File: src/rtl/fa_serial_adder.sv
// Bit-serial LSB-first adder built around a single decoder-based full adder cell.
// Optional subtract mode is enabled by defining FA_SERIAL_SUB_EN.

module fa (
  input  logic a,
  input  logic b,
  input  logic cin,
  output logic sum,
  output logic cout
);
  logic [7:0] dec;

  // One-hot minterm decode of {a,b,cin}; sum/cout are ORs of selected minterms.
  assign dec  = 8'b1 << {a, b, cin};
  assign sum  = |(dec & 8'b1001_0110);
  assign cout = |(dec & 8'b1110_1000);
endmodule

module fa_serial_adder #(
  parameter int WIDTH = 8
) (
  input  logic             clk,
  input  logic             rst_n,
  input  logic             start,
  input  logic [WIDTH-1:0] a_in,
  input  logic [WIDTH-1:0] b_in,
  input  logic             cin,
`ifdef FA_SERIAL_SUB_EN
  input  logic             sub,
`endif
  output logic             ready,
  output logic             busy,
  output logic             done,
  output logic [WIDTH-1:0] sum,
  output logic             cout
);
  localparam int CW = $clog2(WIDTH + 1);
  localparam logic [CW-1:0] LAST = CW'(WIDTH - 1);

  typedef enum logic [1:0] {IDLE, SHIFT, DONE} state_t;

  state_t           state_q, state_d;
  logic [WIDTH-1:0] sa_q, sa_d, sb_q, sb_d, res_q, res_d, sum_q, sum_d;
  logic             carry_q, carry_d, cout_q, cout_d;
  logic [CW-1:0]    cnt_q, cnt_d;
  logic             fa_s, fa_co, load;
  logic [WIDTH:0]   res_sh;
  logic [WIDTH-1:0] b_ld;
  logic             c_ld;

  fa u_fa (
    .a    (sa_q[0]),
    .b    (sb_q[0]),
    .cin  (carry_q),
    .sum  (fa_s),
    .cout (fa_co)
  );

  assign ready  = (state_q == IDLE) || (state_q == DONE);
  assign busy   = (state_q == SHIFT);
  assign done   = (state_q == DONE);
  assign sum    = sum_q;
  assign cout   = cout_q;
  assign load   = ready && start;
  // Sum bit enters at the MSB; the concatenation keeps the shift legal for WIDTH=1.
  assign res_sh = {fa_s, res_q};

`ifdef FA_SERIAL_SUB_EN
  assign b_ld = sub ? ~b_in : b_in;
  assign c_ld = sub ? 1'b1 : cin;
`else
  assign b_ld = b_in;
  assign c_ld = cin;
`endif

  always_comb begin
    state_d = state_q;
    sa_d    = sa_q;
    sb_d    = sb_q;
    res_d   = res_q;
    carry_d = carry_q;
    cnt_d   = cnt_q;
    sum_d   = sum_q;
    cout_d  = cout_q;
    case (state_q)
      IDLE:  if (start) state_d = SHIFT;
      SHIFT: begin
        sa_d    = sa_q >> 1;
        sb_d    = sb_q >> 1;
        res_d   = res_sh[WIDTH:1];
        carry_d = fa_co;
        cnt_d   = cnt_q + 1'b1;
        if (cnt_q == LAST) begin
          state_d = DONE;
          sum_d   = res_sh[WIDTH:1];
          cout_d  = fa_co;
        end
      end
      DONE:    state_d = start ? SHIFT : IDLE;
      default: state_d = IDLE;
    endcase
    if (load) begin
      sa_d    = a_in;
      sb_d    = b_ld;
      carry_d = c_ld;
      cnt_d   = '0;
    end
  end

  always_ff @(posedge clk or negedge rst_n) begin
    if (!rst_n) begin
      state_q <= IDLE;
      sa_q    <= '0;
      sb_q    <= '0;
      res_q   <= '0;
      carry_q <= 1'b0;
      cnt_q   <= '0;
      sum_q   <= '0;
      cout_q  <= 1'b0;
    end else begin
      state_q <= state_d;
      sa_q    <= sa_d;
      sb_q    <= sb_d;
      res_q   <= res_d;
      carry_q <= carry_d;
      cnt_q   <= cnt_d;
      sum_q   <= sum_d;
      cout_q  <= cout_d;
    end
  end
endmodule

File: config.mk
export PLATFORM = ihp-sg13g2
export DESIGN_NAME = fa_serial_adder
export DESIGN_NICKNAME = d
export VERILOG_FILES = /design/src/rtl/fa_serial_adder.sv
export SDC_FILE = /design/constraint.sdc
export NUM_CORES = 1
export LEC_CHECK = 0
export BUFFER_PORTS_ARGS = -buffer_cell sg13g2_buf_2
export CAP_MARGIN = 20
export CORE_MARGIN = 18
export CORE_UTILIZATION = 58
export CTS_CLUSTER_DIAMETER = 30
export DETAILED_ROUTE_END_ITERATION = 10
export GPL_TIMING_DRIVEN = 0
export PLACE_DENSITY_LB_ADDON = 0.08
export SYNTH_ARGS = -nofsm -noshare
export SYNTH_HDL_FRONTEND = slang
export SYNTH_SLANG_ARGS = --single-unit
File: constraint.sdc
create_clock -name clk -period 1.5 [get_ports clk]
set_input_delay 0.15 -clock clk [delete_from_list [all_inputs] [get_ports clk]]
set_output_delay 0.15 -clock clk [all_outputs]
set_load 0.02 [all_outputs]
File: ihp-sg13g2_excerpts/config.mk
# From ihp-sg13g2/config.mk (excerpt)
# The design's config.mk overrides what is set with ?=.
export DONT_USE_CELLS += \
sg13g2_lgcp_1 \
sg13g2_sighold \
sg13g2_slgcp_1 \
sg13g2_dfrbp_2
export MIN_ROUTING_LAYER    ?= Metal2
export MAX_ROUTING_LAYER    ?= Metal5
File: ihp-sg13g2_excerpts/tech.lef
# From ihp-sg13g2/lef/sg13g2_tech.lef (excerpt)
LAYER Metal1
  TYPE ROUTING ;
  DIRECTION HORIZONTAL ;
  PITCH 0.42 ;
  WIDTH 0.16 ;
END Metal1
LAYER Metal2
  TYPE ROUTING ;
  DIRECTION VERTICAL ;
  PITCH 0.48 ;
  WIDTH 0.20 ;
END Metal2
LAYER Metal3
  TYPE ROUTING ;
  DIRECTION HORIZONTAL ;
  PITCH 0.42 ;
  WIDTH 0.20 ;
END Metal3
LAYER Metal4
  TYPE ROUTING ;
  DIRECTION VERTICAL ;
  PITCH 0.48 ;
  WIDTH 0.20 ;
END Metal4
LAYER Metal5
  TYPE ROUTING ;
  DIRECTION HORIZONTAL ;
  PITCH 0.42 ;
  WIDTH 0.20 ;
END Metal5
# From ihp-sg13g2/lef/sg13g2_stdcell.lef (excerpt)
SITE CoreSite
  CLASS CORE ;
  SIZE 0.48 BY 3.78 ;
END CoreSite
File: ihp-sg13g2_excerpts/setRC.tcl
# From ihp-sg13g2/setRC.tcl (excerpt)
# Resistance in kohm and capacitance in pF, per um of wire. Final timing uses extracted values instead.
set_layer_rc -layer Metal2 -resistance 2.53519E-03 -capacitance 1.69121E-04
set_layer_rc -layer Metal3 -resistance 1.54329E-03 -capacitance 1.82832E-04
set_layer_rc -layer Metal4 -resistance 6.31424E-04 -capacitance 1.66454E-04
set_layer_rc -layer Metal5 -resistance 6.84051E-04 -capacitance 8.57431E-05
set_wire_rc -signal -resistance 2.07259E-03 -capacitance 1.73072E-04
set_wire_rc -clock -resistance 2.48603E-03 -capacitance 1.44812E-04
File: ihp-sg13g2_excerpts/cells.lib
/* Excerpt of the cell library that the flow read, with its values unchanged. Cells: for some kinds
   of gate, the type with the most instances after synthesis (run 1). Some cells of the worst setup
   path after synthesis (run 1) are included. Some of that path's arcs have their delay table, in
   full. Everything else is left out. */
/* ihp-sg13g2/lib/sg13g2_stdcell_typ_1p20V_25C.lib */
library (sg13g2_stdcell_typ_1p20V_25C) {
  delay_model : table_lookup;
  capacitive_load_unit (1,pf);
  leakage_power_unit : "1pW";
  time_unit : "1ns";
  voltage_unit : "1V";
  nom_temperature : 25;
  nom_voltage : 1.2;
  operating_conditions (sg13g2_stdcell_typ_1p20V_25C) {
    process : 1;
    temperature : 25;
    voltage : 1.2;
  }
  lu_table_template (TIMING_DELAY_7x7ds1) {
    variable_1 : input_net_transition;
    variable_2 : total_output_net_capacitance;
  }
  cell (sg13g2_dfrbpq_1) {
    area : 48.9888;
    cell_leakage_power : 510.516;
    pin (Q) {
      direction : "output";
      function : "IQ";
    }
    pin (CLK) {
      direction : "input";
      capacitance : 0.00276968;
    }
    pin (D) {
      direction : "input";
      capacitance : 0.00141962;
    }
    pin (RESET_B) {
      direction : "input";
      capacitance : 0.00508666;
    }
    ff (IQ,IQN) {
      clear : "RESET_B'";
      clocked_on : "CLK";
      next_state : "D";
    }
  }
  cell (sg13g2_inv_1) {
    area : 5.4432;
    cell_leakage_power : 63.0032;
    pin (Y) {
      direction : "output";
      function : "!(A)";
    }
    pin (A) {
      direction : "input";
      capacitance : 0.00286745;
    }
  }
  cell (sg13g2_inv_8) {
    area : 18.144;
    pin (Y) {
      direction : "output";
      function : "!(A)";
      timing () {
        related_pin : "A";
        timing_sense : negative_unate;
        timing_type : combinational;
        cell_rise (TIMING_DELAY_7x7ds1) {
          index_1 ("0.0186, 0.0966, 0.174, 0.3294, 0.6408, 1.263, 2.5074");
          index_2 ("0.001, 0.1872, 0.312, 0.5184, 0.864, 1.44, 2.4");
          values ( \
            "0.0163317, 0.0846279, 0.12808, 0.199868, 0.319812, 0.520044, 0.853016", \
            "0.0300496, 0.127015, 0.172225, 0.244338, 0.364367, 0.565383, 0.897713", \
            "0.0366033, 0.160663, 0.211124, 0.285928, 0.406703, 0.606652, 0.940107", \
            "0.0441293, 0.212411, 0.276005, 0.363332, 0.492021, 0.694798, 1.02802", \
            "0.0523154, 0.28743, 0.373348, 0.487656, 0.642536, 0.864862, 1.20697", \
            "0.0593359, 0.384414, 0.507394, 0.663035, 0.869787, 1.14378, 1.53119", \
            "0.062054, 0.504316, 0.679407, 0.904246, 1.1909, 1.56416, 2.05753" \
          );
        }
      }
    }
    pin (A) {
      direction : "input";
      capacitance : 0.0224507;
    }
  }
  cell (sg13g2_mux2_1) {
    area : 18.144;
    cell_leakage_power : 246.339;
    pin (X) {
      direction : "output";
      function : "(!S*A0)+(S*A1)";
    }
    pin (A0) {
      direction : "input";
      capacitance : 0.00278055;
    }
    pin (A1) {
      direction : "input";
      capacitance : 0.00288461;
    }
    pin (S) {
      direction : "input";
      capacitance : 0.00505031;
    }
  }
  cell (sg13g2_nand3_1) {
    area : 9.072;
    pin (Y) {
      direction : "output";
      function : "!(A*B*C)";
      timing () {
        related_pin : "B";
        timing_sense : negative_unate;
        timing_type : combinational;
        cell_fall (TIMING_DELAY_7x7ds1) {
          index_1 ("0.0186, 0.0966, 0.174, 0.3294, 0.6408, 1.263, 2.5074");
          index_2 ("0.001, 0.0234, 0.039, 0.0648, 0.108, 0.18, 0.3");
          values ( \
            "0.0533148, 0.188643, 0.281644, 0.435409, 0.692412, 1.12095, 1.83511", \
            "0.0793009, 0.223065, 0.316535, 0.470481, 0.727995, 1.15692, 1.87092", \
            "0.0964369, 0.254611, 0.349713, 0.504202, 0.761771, 1.19054, 1.9057", \
            "0.119542, 0.308527, 0.411013, 0.569884, 0.82877, 1.25777, 1.97299", \
            "0.151558, 0.395689, 0.514605, 0.689952, 0.960926, 1.39386, 2.10871", \
            "0.19783, 0.52577, 0.675432, 0.886294, 1.19177, 1.65365, 2.38264", \
            "0.268195, 0.709684, 0.911292, 1.18024, 1.55747, 2.09096, 2.88425" \
          );
        }
      }
    }
    pin (A) {
      direction : "input";
      capacitance : 0.00287977;
    }
    pin (B) {
      direction : "input";
      capacitance : 0.00300949;
    }
    pin (C) {
      direction : "input";
      capacitance : 0.00297917;
    }
  }
  cell (sg13g2_o21ai_1) {
    area : 9.072;
    cell_leakage_power : 126.64;
    pin (Y) {
      direction : "output";
      function : "!((A1+A2)*B1)";
    }
    pin (A1) {
      direction : "input";
      capacitance : 0.00337155;
    }
    pin (A2) {
      direction : "input";
      capacitance : 0.0033406;
    }
    pin (B1) {
      direction : "input";
      capacitance : 0.00320963;
    }
  }
}
Yosys cells after proc, flatten, opt, wreduce, memory -nomap -nowiden
Cells that the tools add are included.
{"block": "totals", "regBits": 40, "memories": 0, "elab_cells": 35, "romBits": 0, "output_inout_bits": 12, "latchBits": 0, "mem_bits_rw": 0}
{"block": "op_classes", "mul": 0, "addsub": 1, "reduce_logical": 8, "n_bitwise": 0, "n_shift": 1, "magnitude_cmp": 0, "eq_ne": 5, "mux": 12, "n_div": 0}
{"op": "two-way mux 8 bit", "count": 4}
{"op": "two-way mux 4 bit", "count": 2}
{"op": "OR reduction 4 bit", "count": 2}
{"op": "<< shifter 1 x 3 -> 8 bit, first input constant", "count": 1}
{"op": "one-hot mux 2 bit (3 select lines)", "count": 1}
{"op": "adder 4 x 1 -> 4 bit, second input constant", "count": 1}
{"op": "== test 4 x 3 -> 1 bit, second input constant", "count": 1}
{"op": "two-way mux 2 bit", "count": 2}
{"op": "AND reduction 2 bit", "count": 2}
{"op": "two-way mux 1 bit", "count": 3}
{"op": "== test 2 x 1 -> 1 bit, second input constant", "count": 1}
{"op": "== test 2 bit, second input constant", "count": 1}
{"op": "zero test 2 bit", "count": 1}
{"op": "!= test 2 x 1 -> 1 bit, second input constant", "count": 1}
{"op": "!= test 2 bit, second input constant", "count": 1}
{"op": "nonzero test 2 bit", "count": 1}
{"op": "logical AND 1 bit", "count": 1}
{"op": "logical OR 1 bit", "count": 1}

Logic depth before layout (Yosys ltp)
Gate-level depths: netlist (run 1).
{"block": "depth", "ltp_word": 4, "ltp_mapped": 5}

Modules after synthesis
A second synthesis (run 1) with hierarchy kept.
{"block": "unflattened", "cells_unflattened": 129, "hier_area_um2": 3131.5}
{"module": "fa_serial_adder", "cells_per_inst": 124, "area_per_inst_um2": 3078.9, "n_inst": 1}
{"module": "fa", "cells_per_inst": 5, "area_per_inst_um2": 52.6, "n_inst": 1}

Worst setup path after synthesis (run 1)
Ideal clock, no wire load.
{"block": "synth_timing", "path_type": "register to register", "startpoint": "reg cnt_q[0]", "endpoint": "reg cout_q, in the netlist cout", "setup_ns": 0.122, "slack_ns": 0.642, "stages_incl_launch_ff": 6, "synth_period_minus_slack_ns": 0.858, "arrival_ns": 0.736, "path_cell_list": "dfrbpq_1 > nand3_1 > or3_1 > buf_4 > inv_8 > mux2_1"}
{"block": "synth_between", "elab_chain_cells": 2}
{"item": "start, declared", "line": "45", "rtl": "logic [CW-1:0] cnt_q, cnt_d;"}
{"item": "start signal, assigned", "line": "126", "rtl": "cnt_q <= cnt_d;"}
{"item": "== test 4 x 3 -> 1 bit", "line": "93", "rtl": "if (cnt_q == LAST) begin"}
{"item": "AND reduction 2 bit (no line)"}
{"item": "end signal, assigned", "line": "128", "rtl": "cout_q <= cout_d;"}
{"item": "end, declared", "line": "44", "rtl": "logic carry_q, carry_d, cout_q, cout_d;"}
No other way between the ends.
A chain may end at the register's enable or synchronous reset.

Final worst setup path (run 1)
{"block": "layout_timing", "startpoint": "reg state_q[0]", "endpoint": "out busy"}
{"block": "layout_between", "elab_chain_cells": 1}
{"item": "start, declared", "line": "42", "rtl": "state_t state_q, state_d;"}
{"item": "start signal, assigned", "line": "121", "rtl": "state_q <= state_d;"}
{"item": "== test 2 x 1 -> 1 bit", "line": "60", "rtl": "assign busy = (state_q == SHIFT);"}
{"item": "end, declared", "line": "32", "rtl": "output logic busy,"}
No other way between the ends.

Use of the excerpt's cells after synthesis (run 1)
{"cell_type": "dfrbpq_1", "count": 39, "area_um2": 1910.6}
{"cell_type": "o21ai_1", "count": 20, "area_um2": 181.4}
{"cell_type": "inv_1", "count": 17, "area_um2": 92.5}
{"cell_type": "mux2_1", "count": 16, "area_um2": 290.3}
{"cell_type": "nand3_1", "count": 3, "area_um2": 27.2}
{"cell_type": "inv_8", "count": 1, "area_um2": 18.1}
{"cell_type": "other types (17)", "count": 45, "area_um2": 465.8}
{"cell_type": "total", "count": 141, "area_um2": 2986.0}

Slew, load and delay along the worst setup path after synthesis (run 1)
Ideal clock, no wire load.
{"block": "synth_path_start", "path_type": "register to register", "launch_clk_at_ns": 0.0000}
{"cell_type": "dfrbpq_1", "arc": "CLK to Q", "edge_in_out": "rise to rise", "in_slew_ns": 0.0000, "fanout": 4, "load_pF": 0.0150, "cell_delay_ns": 0.1880}
{"cell_type": "nand3_1", "arc": "B to Y", "edge_in_out": "rise to fall", "in_slew_ns": 0.0708, "fanout": 3, "load_pF": 0.0086, "cell_delay_ns": 0.1186}
{"cell_type": "or3_1", "arc": "C to X", "edge_in_out": "fall to fall", "in_slew_ns": 0.0994, "fanout": 1, "load_pF": 0.0036, "cell_delay_ns": 0.1507}
{"cell_type": "buf_4", "arc": "A to X", "edge_in_out": "fall to fall", "in_slew_ns": 0.0365, "fanout": 7, "load_pF": 0.0501, "cell_delay_ns": 0.1052}
{"cell_type": "inv_8", "arc": "A to Y", "edge_in_out": "fall to rise", "in_slew_ns": 0.0525, "fanout": 5, "load_pF": 0.0218, "cell_delay_ns": 0.0313}
{"cell_type": "mux2_1", "arc": "S to X", "edge_in_out": "rise to fall", "in_slew_ns": 0.0248, "fanout": 1, "load_pF": 0.0014, "cell_delay_ns": 0.1425}
{"block": "synth_capture", "arrival_ns": 0.7363, "required_time_ns": 1.3779, "slack_ns": 0.6416}

==> metrics.txt, run 1 <==
Slew headroom 91.1%; Cell Int Power 2750 uW; Top-Level Pins 32; measured slew at the worst slew-check pin 223 ps; Min Clock Period, post-route 1350 ps; cts hold-fix bufs 0; P_sw 911 uW; antenna viol nets, final 0; largest net degree at the start of global routing 9; Final period util 90.3%; port buffer count 31; WS Path Type reg -> out; cell area after synthesis 2990 sq um; hpwl dp 3.84 mm; Setup violations, final 0; Clk Latency, worst-skew pair 230 ps; worst min path class in -> reg; post-CTS sizing 0; Clk pwr share 12.2%; Tapcell Cnt 0; worst IR drop on VDD 11,100 uV; Final Hold Fails 0; routed len/inst 26.2 microns; largest area contributor in the netlist dfrbpq_1; Syn Inst Count 141; DRT iter0 DRCs 145; Net Count, Synth 161; via density per instance 5.99; Most used DFF post-synth dfrbpq_1; Util after Layout 72.3%; CTS tree built; share of cells above drive strength 1 25.3%; DR pass1 iterations 4; Area Growth Syn to Fin 17.0%; core area 4830 sq um; vias 1,163; cell with the most instances after synthesis dfrbpq_1; pins over their fanout limit 0; Yosys cell types 23; leakage 0.107 uW; Yosys reg bits 39; CP endpoint kind primary output; Placer Congestion 0.487; Slew Viols, Final 0; RSZ-0062 raised after global routing false; Cells after DPL 184; die height 108 microns; Worst-path clk slew 40 ps; # rows 18; Syn Area/Cell 21.2 sq um; H-tree depth 3; Ys Warns 1; Worst setup SP type register; most common library cells after synthesis dfrbpq_1 (39), o21ai_1 (20), inv_1 (17), mux2_1 (16), a22oi_1 (14); CP max FO 8; CTS Root Cell buf_4; CP arrival 1200 ps; max cap viols 0; area post-placement 3350 sq um; status completed; Final Non-Filler Cells 194; vias in the first global route 1,263; Seq/Total Area, Yosys 64.0%; wirelength, routed 5.09 mm; post-CTS setup buffers 0; # nets final 215; total negative slack 0 ps; Worst Clk Skew 5.67 ps; Congestion Overflow GR 0; # fillers 212; share of the synthesized area in the top cell type 64.0%; pwr dens 1050 nW/um^2; die width 108 microns; all-layer global routing usage 6.66%; ANT cells 0; TritonCTS Buffers 9; Initial Utilization 61.8%; sequential share of power 61.3%; sw frac 24.9%; die area 11,600 sq um; DR DRC count 0; CTS sink cnt 39; combinational power share 26.4%; Bufs on Longest Clock Path 2; synth top area cells dfrbpq_1 (64%), mux2_1 (9.7%), o21ai_1 (6.1%), a22oi_1 (5.1%), inv_1 (3.1%); worst path required time 1350 ps; f_max 0.739 GHz; global-route wire length before repair 7.96 mm; initial antenna violation count 0; Final Cell Area 3490 sq um
==> flip-flops by register name, summed over array words and instances, names as in the netlist <==
signal and count:
sb_q 8, carry_q 1, res_q 7, sa_q 8, sum 8, state_q 2
cnt_q 4, cout 1
==> logic make-up (layout without fill, tap and decap cells) <==
| group | Yosys count | after routing | share of synthesized area [%] |
|---|---|---|---|
| AO/OA/AOI/OAI | 37 | 37 | 12.2 |
| XOR/XNOR | 4 | 4 | 1.94 |
| buffers and inverters | 25 | 78 | 6.02 |
| flip-flops | 39 | 39 | 64.0 |
| multiplexers | 16 | 16 | 9.72 |
| AND/OR/NAND/NOR | 20 | 20 | 6.14 |
==> worst max-delay path: stages, from the launching register on <==
cell      delay, ps
dfrbpq_1        240
nand2b_2        110
inv_2            60
buf_2           130
buf_4           120
buf_1           170
buf_2           150
==> cell usage in the layout (no fill, tap or decap), types with 2 or more instances in the layout <==
master and instances:
dfrbpq_1 39, buf_2 34, o21ai_1 20, inv_1 18
mux2_1 16, a22oi_1 14, buf_1 13, buf_4 11
nand2_1 7, nand3_1 3, xnor2_1 3, nor2b_1 2
or3_1 2, a21oi_1 2, nor2_1 2
==> path summary, 6_finish.rpt <==
kind	start	to	slack (ps)	depth (start not counted)
max	state_q[0]	busy	150	6
min in group asynchronous	rst_n	sb_q[2]	240	2
max in group asynchronous	rst_n	sb_q[0]	890	3
min	a_in[7]	sa_q[7]	90	3
min reg2reg	sb_q[5]	sb_q[5]	300	2
max reg2reg	state_q[0]	sa_q[5]	350	7
==> through the flow <==
stage	power, uW	worst slack, ps	hold slack (ps)
finish	3660	146	89.8
detailed placement	3230	296	294
floorplan	2890	642	246
global placement	3150	588	289
CTS	3690	53.6	81.6
global route	3860	18.3	82.0
==> power groups by stage <==
| stage | registers, uW | logic [uW] | clock network (uW) |
|---|---|---|---|
| detailed placement | 2270 | 963 | 0 |
| finish | 2250 | 969 | 449 |
| global placement | 2250 | 900 | 0 |
| floorplan | 2270 | 615 | 0 |
| global route | 2290 | 1080 | 497 |
| CTS | 2250 | 976 | 458 |
==> cell type report <==
| cell class | count | area [sq um] | share of cell area [%] |
|---|---|---|---|
| Inverter | 19 | 118 | 3.38 |
| Buffer | 6 | 61.7 | 1.77 |
| Multi-Input combinational cell | 77 | 896 | 25.7 |
| Sequential cell | 39 | 1910 | 54.7 |
| Clock buffer | 9 | 131 | 3.74 |
| Timing Repair Buffer | 43 | 370 | 10.6 |
| Clock inverter | 1 | 5.44 | 0.156 |
==> layer usage <==
| layer | share of wire [%] | up-vias | track usage [%] | routed length [microns] |
|---|---|---|---|---|
| Metal1 | - | 619 | - | - |
| Metal2 | 53 | 529 | 17.8 | 2720 |
| Metal4 | 1.9 | 0 | 0 | 99 |
| Metal3 | 45 | 15 | 9.79 | 2270 |
| Metal5 | 0 | - | 0 | 0 |
No activity file was read; power rests on OpenSTA's default activity.
==> run 2, diff against run 1 <==
- CELL_PAD_IN_SITES_DETAIL_PLACEMENT: default -> 0
- CELL_PAD_IN_SITES_GLOBAL_PLACEMENT: default -> 1
- CORE_UTILIZATION: 58 -> 48
==> run 2 against run 1 <==
Combinational power down 0.5%. Via count down 2.8%. Worst hold slack worse by 0.65 ps. Power down 0.44%. Sequential power about the same. Clock skew down 2.7 ps. Die area up 14%. Highest routed layer unchanged. Final cell count unchanged. Critical endpoint unchanged. Worst setup slack better by 47 ps. Sequential cell count unchanged. First-iteration DRC count down 68%. Routed wire length down 3.0%.
==> metrics.txt, run 2 (synthesis gave the netlist of run 1 again) <==
status completed; post-CTS sizing 0 (unchanged); die width 115 microns (+6.6%); CTS sink cnt 39 (unchanged); Setup violations, final 0 (unchanged); CTS tree built; worst min path class in -> reg; P_sw 892 uW (-2.1%); TritonCTS Buffers 9 (unchanged); Tapcell Cnt 0 (unchanged); combinational power share 26.4% (about the same); max cap viols 0 (unchanged); vias 1,131 (-2.8%); Final Hold Fails 0 (unchanged); worst path required time 1350 ps (about the same); Placer Congestion 0.487 (about the same); pins over their fanout limit 0 (unchanged); Bufs on Longest Clock Path 2 (unchanged); die area 13,200 sq um (+14%); pwr dens 1040 nW/um^2 (-0.49%); Min Clock Period, post-route 1310 ps (-46.6 ps); sequential share of power 61.4% (about the same); crit path launch state_q[0]; global-route wire length before repair 7.76 mm (-2.5%); routed len/inst 25.4 microns (-3.0%); vias in the first global route 1,257 (-0.48%); cts hold-fix bufs 0 (unchanged); most frequent cells in the layout dfrbpq_1 (39), buf_2 (35), o21ai_1 (20); routed length on Metal2 2.64 mm (-2.8%); commonest non-fill, non-tap cell in the layout dfrbpq_1; multi-input combinational cell area 896 sq um (unchanged); register area 1910 sq um (unchanged); WS Path Type reg -> out; Top Metal Used Metal4; Worst setup SP type register; measured slew at the worst slew-check pin 232 ps (+9.42 ps); Worst-path clk slew 40 ps (about the same); RSZ-0062 raised after global routing false; Initial Utilization 50.5% (-11 points); Worst Clk Skew 2.94 ps (-2.72 ps); share of cells above drive strength 1 25.8% (+0.52 points); DR pass1 iterations 3 (-1); sw frac 24.5% (-0.41 points); all-layer global routing usage 5.61% (-1.0 points); port buffer count 31 (unchanged); largest net degree at the start of global routing 9 (unchanged); CP arrival 1160 ps (-40 ps); leakage 0.173 uW (+62%); wire length on Metal4 36 microns (-64%); # nets final 215 (unchanged); die height 115 microns (+6.6%); DR DRC count 0 (unchanged); CP max FO 8 (unchanged); wirelength, routed 4.94 mm (-3.0%); hpwl dp 3.75 mm (-2.5%); Area Growth Syn to Fin 17.0% (about the same); Reg-to-Reg End sa_q[1]; core area 5910 sq um (+22%); f_max 0.765 GHz (+3.6%); Util after Layout 59.1% (-13 points); CP endpoint kind primary output; initial antenna violation count 0 (unchanged); # rows 20 (+2); total negative slack 0 ps (unchanged); Clk pwr share 12.1% (about the same); H-tree depth 3 (unchanged); worst IR drop on VDD 9560 uV (-14%); antenna viol nets, final 0 (unchanged); via density per instance 5.83 (-2.8%); DRT iter0 DRCs 46 (-68%); CTS Root Cell buf_4; ANT cells 0 (unchanged); Setup crit end busy; Top-Level Pins 32 (unchanged); Worst Min Path Start b_in[7]; Slew Viols, Final 0 (unchanged); setup slack, reg-to-reg 400 ps (+50 ps); post-CTS setup buffers 0 (unchanged); Clk Latency, worst-skew pair 220 ps (about the same); Final period util 87.1% (-3.1 points); Congestion Overflow GR 0 (unchanged); Slew headroom 90.7% (-0.38 points); Cell Int Power 2760 uW (+0.11%); reg2reg path depth 7 (unchanged); routed wl Metal3 2.25 mm (-0.66%); reg2reg start state_q[0]; # fillers 305 (+44%)
-- run 2: power groups by stage --
stage	registers [uW]	logic (uW)	clock network [uW]
2_1_floorplan	2270	615	0
3_3_place_gp	2250	913	0
3_5_place_dp	2270	959	0
4_1_cts	2250	971	456
5_1_grt	2290	1070	496
6_report	2240	964	443
-- run 2: area by class of cell --
type | instances | area share [%]
clock inverter | 1 | 0.156
timing repair buffer | 43 | 10.6
buffer | 6 | 1.77
inverter | 19 | 3.37
clock buffer | 9 | 3.74
multi-input combinational | 77 | 25.6
sequential | 39 | 54.7
-- run 2: worst max-delay path: stages (launching register included) --
cell	delay [ps]
dfrbpq_1	250
nand2b_2	110
inv_2	60
buf_2	130
buf_4	120
buf_2	130
buf_2	130
-- run 2: through the flow --
step | setup WS [ps] | area (sq um) | cells | hold WS [ps] | power [uW]
6_report | 193 | 3490 | 194 | 89.1 | 3650
5_1_grt | 78.7 | 3490 | 194 | 70.8 | 3860
4_1_cts | 10.3 | 3490 | 194 | 80.5 | 3680
3_5_place_dp | 256 | 3350 | 184 | 293 | 3230
3_3_place_gp | 574 | 3270 | 172 | 289 | 3160
2_1_floorplan | 642 | 2990 | 141 | 246 | 2890
-- run 2: per-layer routing --
metal | track usage, % | up-vias
Metal5 | 0 | -
Metal4 | 0 | 0
Metal3 | 8.75 | 6
Metal2 | 14.4 | 504
Metal1 | - | 621
-- run 2: how the worst min path moves through the flow --
stage / endpoint / cells past startpoint
final: sb_q[7] / 3
after global placement: sb_q[7] / 2
after CTS: sa_q[7] / 3
after floorplan: carry_q / 0
after detailed placement: sb_q[1] / 2
after global routing: sb_q[7] / 3
==> run 3, diff against run 2 <==
- CORE_UTILIZATION: 48 -> 50
- CTS_BUF_LIST: default -> sg13g2_buf_8
==> run 3 against run 2 <==
Design area grew 2.3%. Routed wire length grew 4.3%. Count of clock-buffer cells in the layout is the same. Utilization grew 2.5 points. Worst hold slack gained 55 ps. Critical path depth is the same.
==> metrics.txt, run 3 (synthesis gave the netlist of run 1 again) <==
most frequent cells in the layout dfrbpq_1 (39), buf_2 (34), o21ai_1 (20); worst min path class in -> reg; Final period util 88.8% (+1.6 points); ANT cells 0 (unchanged); worst setup margin 169 ps (-24.2 ps); routed len/inst 26.5 microns (+4.3%); CP max FO 8 (unchanged); port buffer count 31 (unchanged); critical-path cell list nand2b_2, inv_2, buf_1, buf_4, buf_2, buf_2; DR pass1 iterations 4 (+1); max cap viols 0 (unchanged); CTS sink cnt 39 (unchanged); largest stage delay on the critical path 250 ps (about the same); Tapcell Cnt 0 (unchanged); reg2reg start state_q[0]; CP most frequent cell buf_2; Hold Path Depth 3 (unchanged); Metal2 Use GR 15.6% (+1.3 points); share of cells above drive strength 1 25.3% (-0.52 points); core area 5810 sq um (-1.8%); Worst Clk Skew 2.78 ps (-0.159 ps); TritonCTS Buffers 9 (unchanged); CTS tree built; f_max 0.751 GHz (-1.8%); most used routing layer Metal2; worst IR drop on VDD 7180 uV (-25%); antenna viol nets, final 0 (unchanged); leakage 0.161 uW (-6.9%); hpwl dp 3.93 mm (+4.9%); # fillers 306 (+0.33%); DRT iter0 DRCs 88 (+91%); all-layer global routing usage 5.97% (+0.36 points); die area 12,800 sq um (-2.8%); slowest CP cell dfrbpq_1; Congestion Overflow GR 0 (unchanged); worst path required time 1350 ps (about the same); area post-placement 3350 sq um (unchanged); vias in the first global route 1,293 (+2.9%); # nets final 215 (unchanged); Clk Latency, worst-skew pair 170 ps (-50 ps); RSZ-0062 raised after global routing false; die height 113 microns (-1.4%); via density per instance 6.01 (+3.0%); measured slew at the worst slew-check pin 233 ps (+1.10 ps); status completed; pins over their fanout limit 0 (unchanged); Top-Level Pins 32 (unchanged); CP delay by family, top buffers and inverters; setup slack, reg-to-reg 310 ps (-90 ps); # rows 20 (unchanged); crit path launch state_q[0]; pre-CTS WS 242 ps (-13.7 ps); vias 1,165 (+3.0%); total negative slack 0 ps (unchanged); multi-input combinational cell area 896 sq um (unchanged); Initial Utilization 51.4% (+0.95 points); CP arrival 1180 ps (+20 ps); WHS 144 ps (+55.0 ps); Placer Congestion 0.473 (-3.0%); Slew headroom 90.7% (about the same); register area 1910 sq um (unchanged); Bufs on Longest Clock Path 2 (unchanged); Util after Layout 61.6% (+2.5 points); Final Cell Area 3570 sq um (+2.3%); DR DRC count 0 (unchanged); initial antenna violation count 0 (unchanged); Min Clock Period, post-route 1330 ps (+24.2 ps); Buf+Inv Stages, Crit Path 5 (unchanged); wirelength, routed 5.15 mm (+4.3%); Final Hold Fails 0 (unchanged); Setup violations, final 0 (unchanged); Metal3 Usage GRT 9.00% (+0.25 points); Metal4 Use GR 0.114% (+0.11 points); commonest non-fill, non-tap cell in the layout dfrbpq_1; Worst-path clk slew 30 ps (about the same); Setup crit end busy; CP endpoint kind primary output; Slew Viols, Final 0 (unchanged); WS Path Type reg -> out; Reg-to-Reg End sa_q[3]; pwr dens 1100 nW/um^2 (+5.0%); reg2reg path depth 7 (unchanged); global-route wire length before repair 8.01 mm (+3.2%); die width 113 microns (-1.4%); H-tree depth 3 (unchanged); Worst setup SP type register; Worst path depth 6 (unchanged); CTS Root Cell buf_8; Area Growth Syn to Fin 19.7%; largest net degree at the start of global routing 9 (unchanged)
run 3: final cells by class:
cell class	count	area share (%)
buffer	6	1.73
clock buffer	9	5.94
clock inverter	1	0.152
inverter	19	3.30
multi-input combinational	77	25.1
sequential	39	53.5
timing repair buffer	43	10.4
run 3: timing repair:
item | 4_1_cts | 5_1_grt
setup endpoints to repair | 0 | 1
hold buffers | 0 | 0
setup buffers | 0 | 0
gates resized for setup | 0 | 1
run 3: worst min path at each step:
stage	startpoint	end	slack [ps]
finish	b_in[7]	sb_q[7]	140
global route	b_in[7]	sb_q[7]	140
CTS	a_in[7]	sa_q[7]	140
detailed placement	sb_q[2]	sb_q[2]	290
global placement	sb_q[7]	sb_q[7]	290
floorplan	rst_n	carry_q	250
run 3: where the power goes:
part           internal [uW]  switching [uW]
registers               2060             190
logic                    473             488
clock network            441             261
run 3: per-stage QoR:
stage / cells / total power [uW]
floorplan: 141 / 2890
global placement: 172 / 3160
detailed placement: 184 / 3240
CTS: 194 / 3950
global route: 194 / 4120
finish: 194 / 3920
run 3: layer usage:
metal	vias up	part of all wire, %	routed length, microns
Metal5	-	0	0
Metal3	13	43	2220
Metal2	527	56	2860
Metal4	0	1.2	62
Metal1	625	-	-
run 3: tightest hold or removal path, cell delays in order:
cell and delay [ps]:
buf_2 60, nand2_1 30, o21ai_1 40
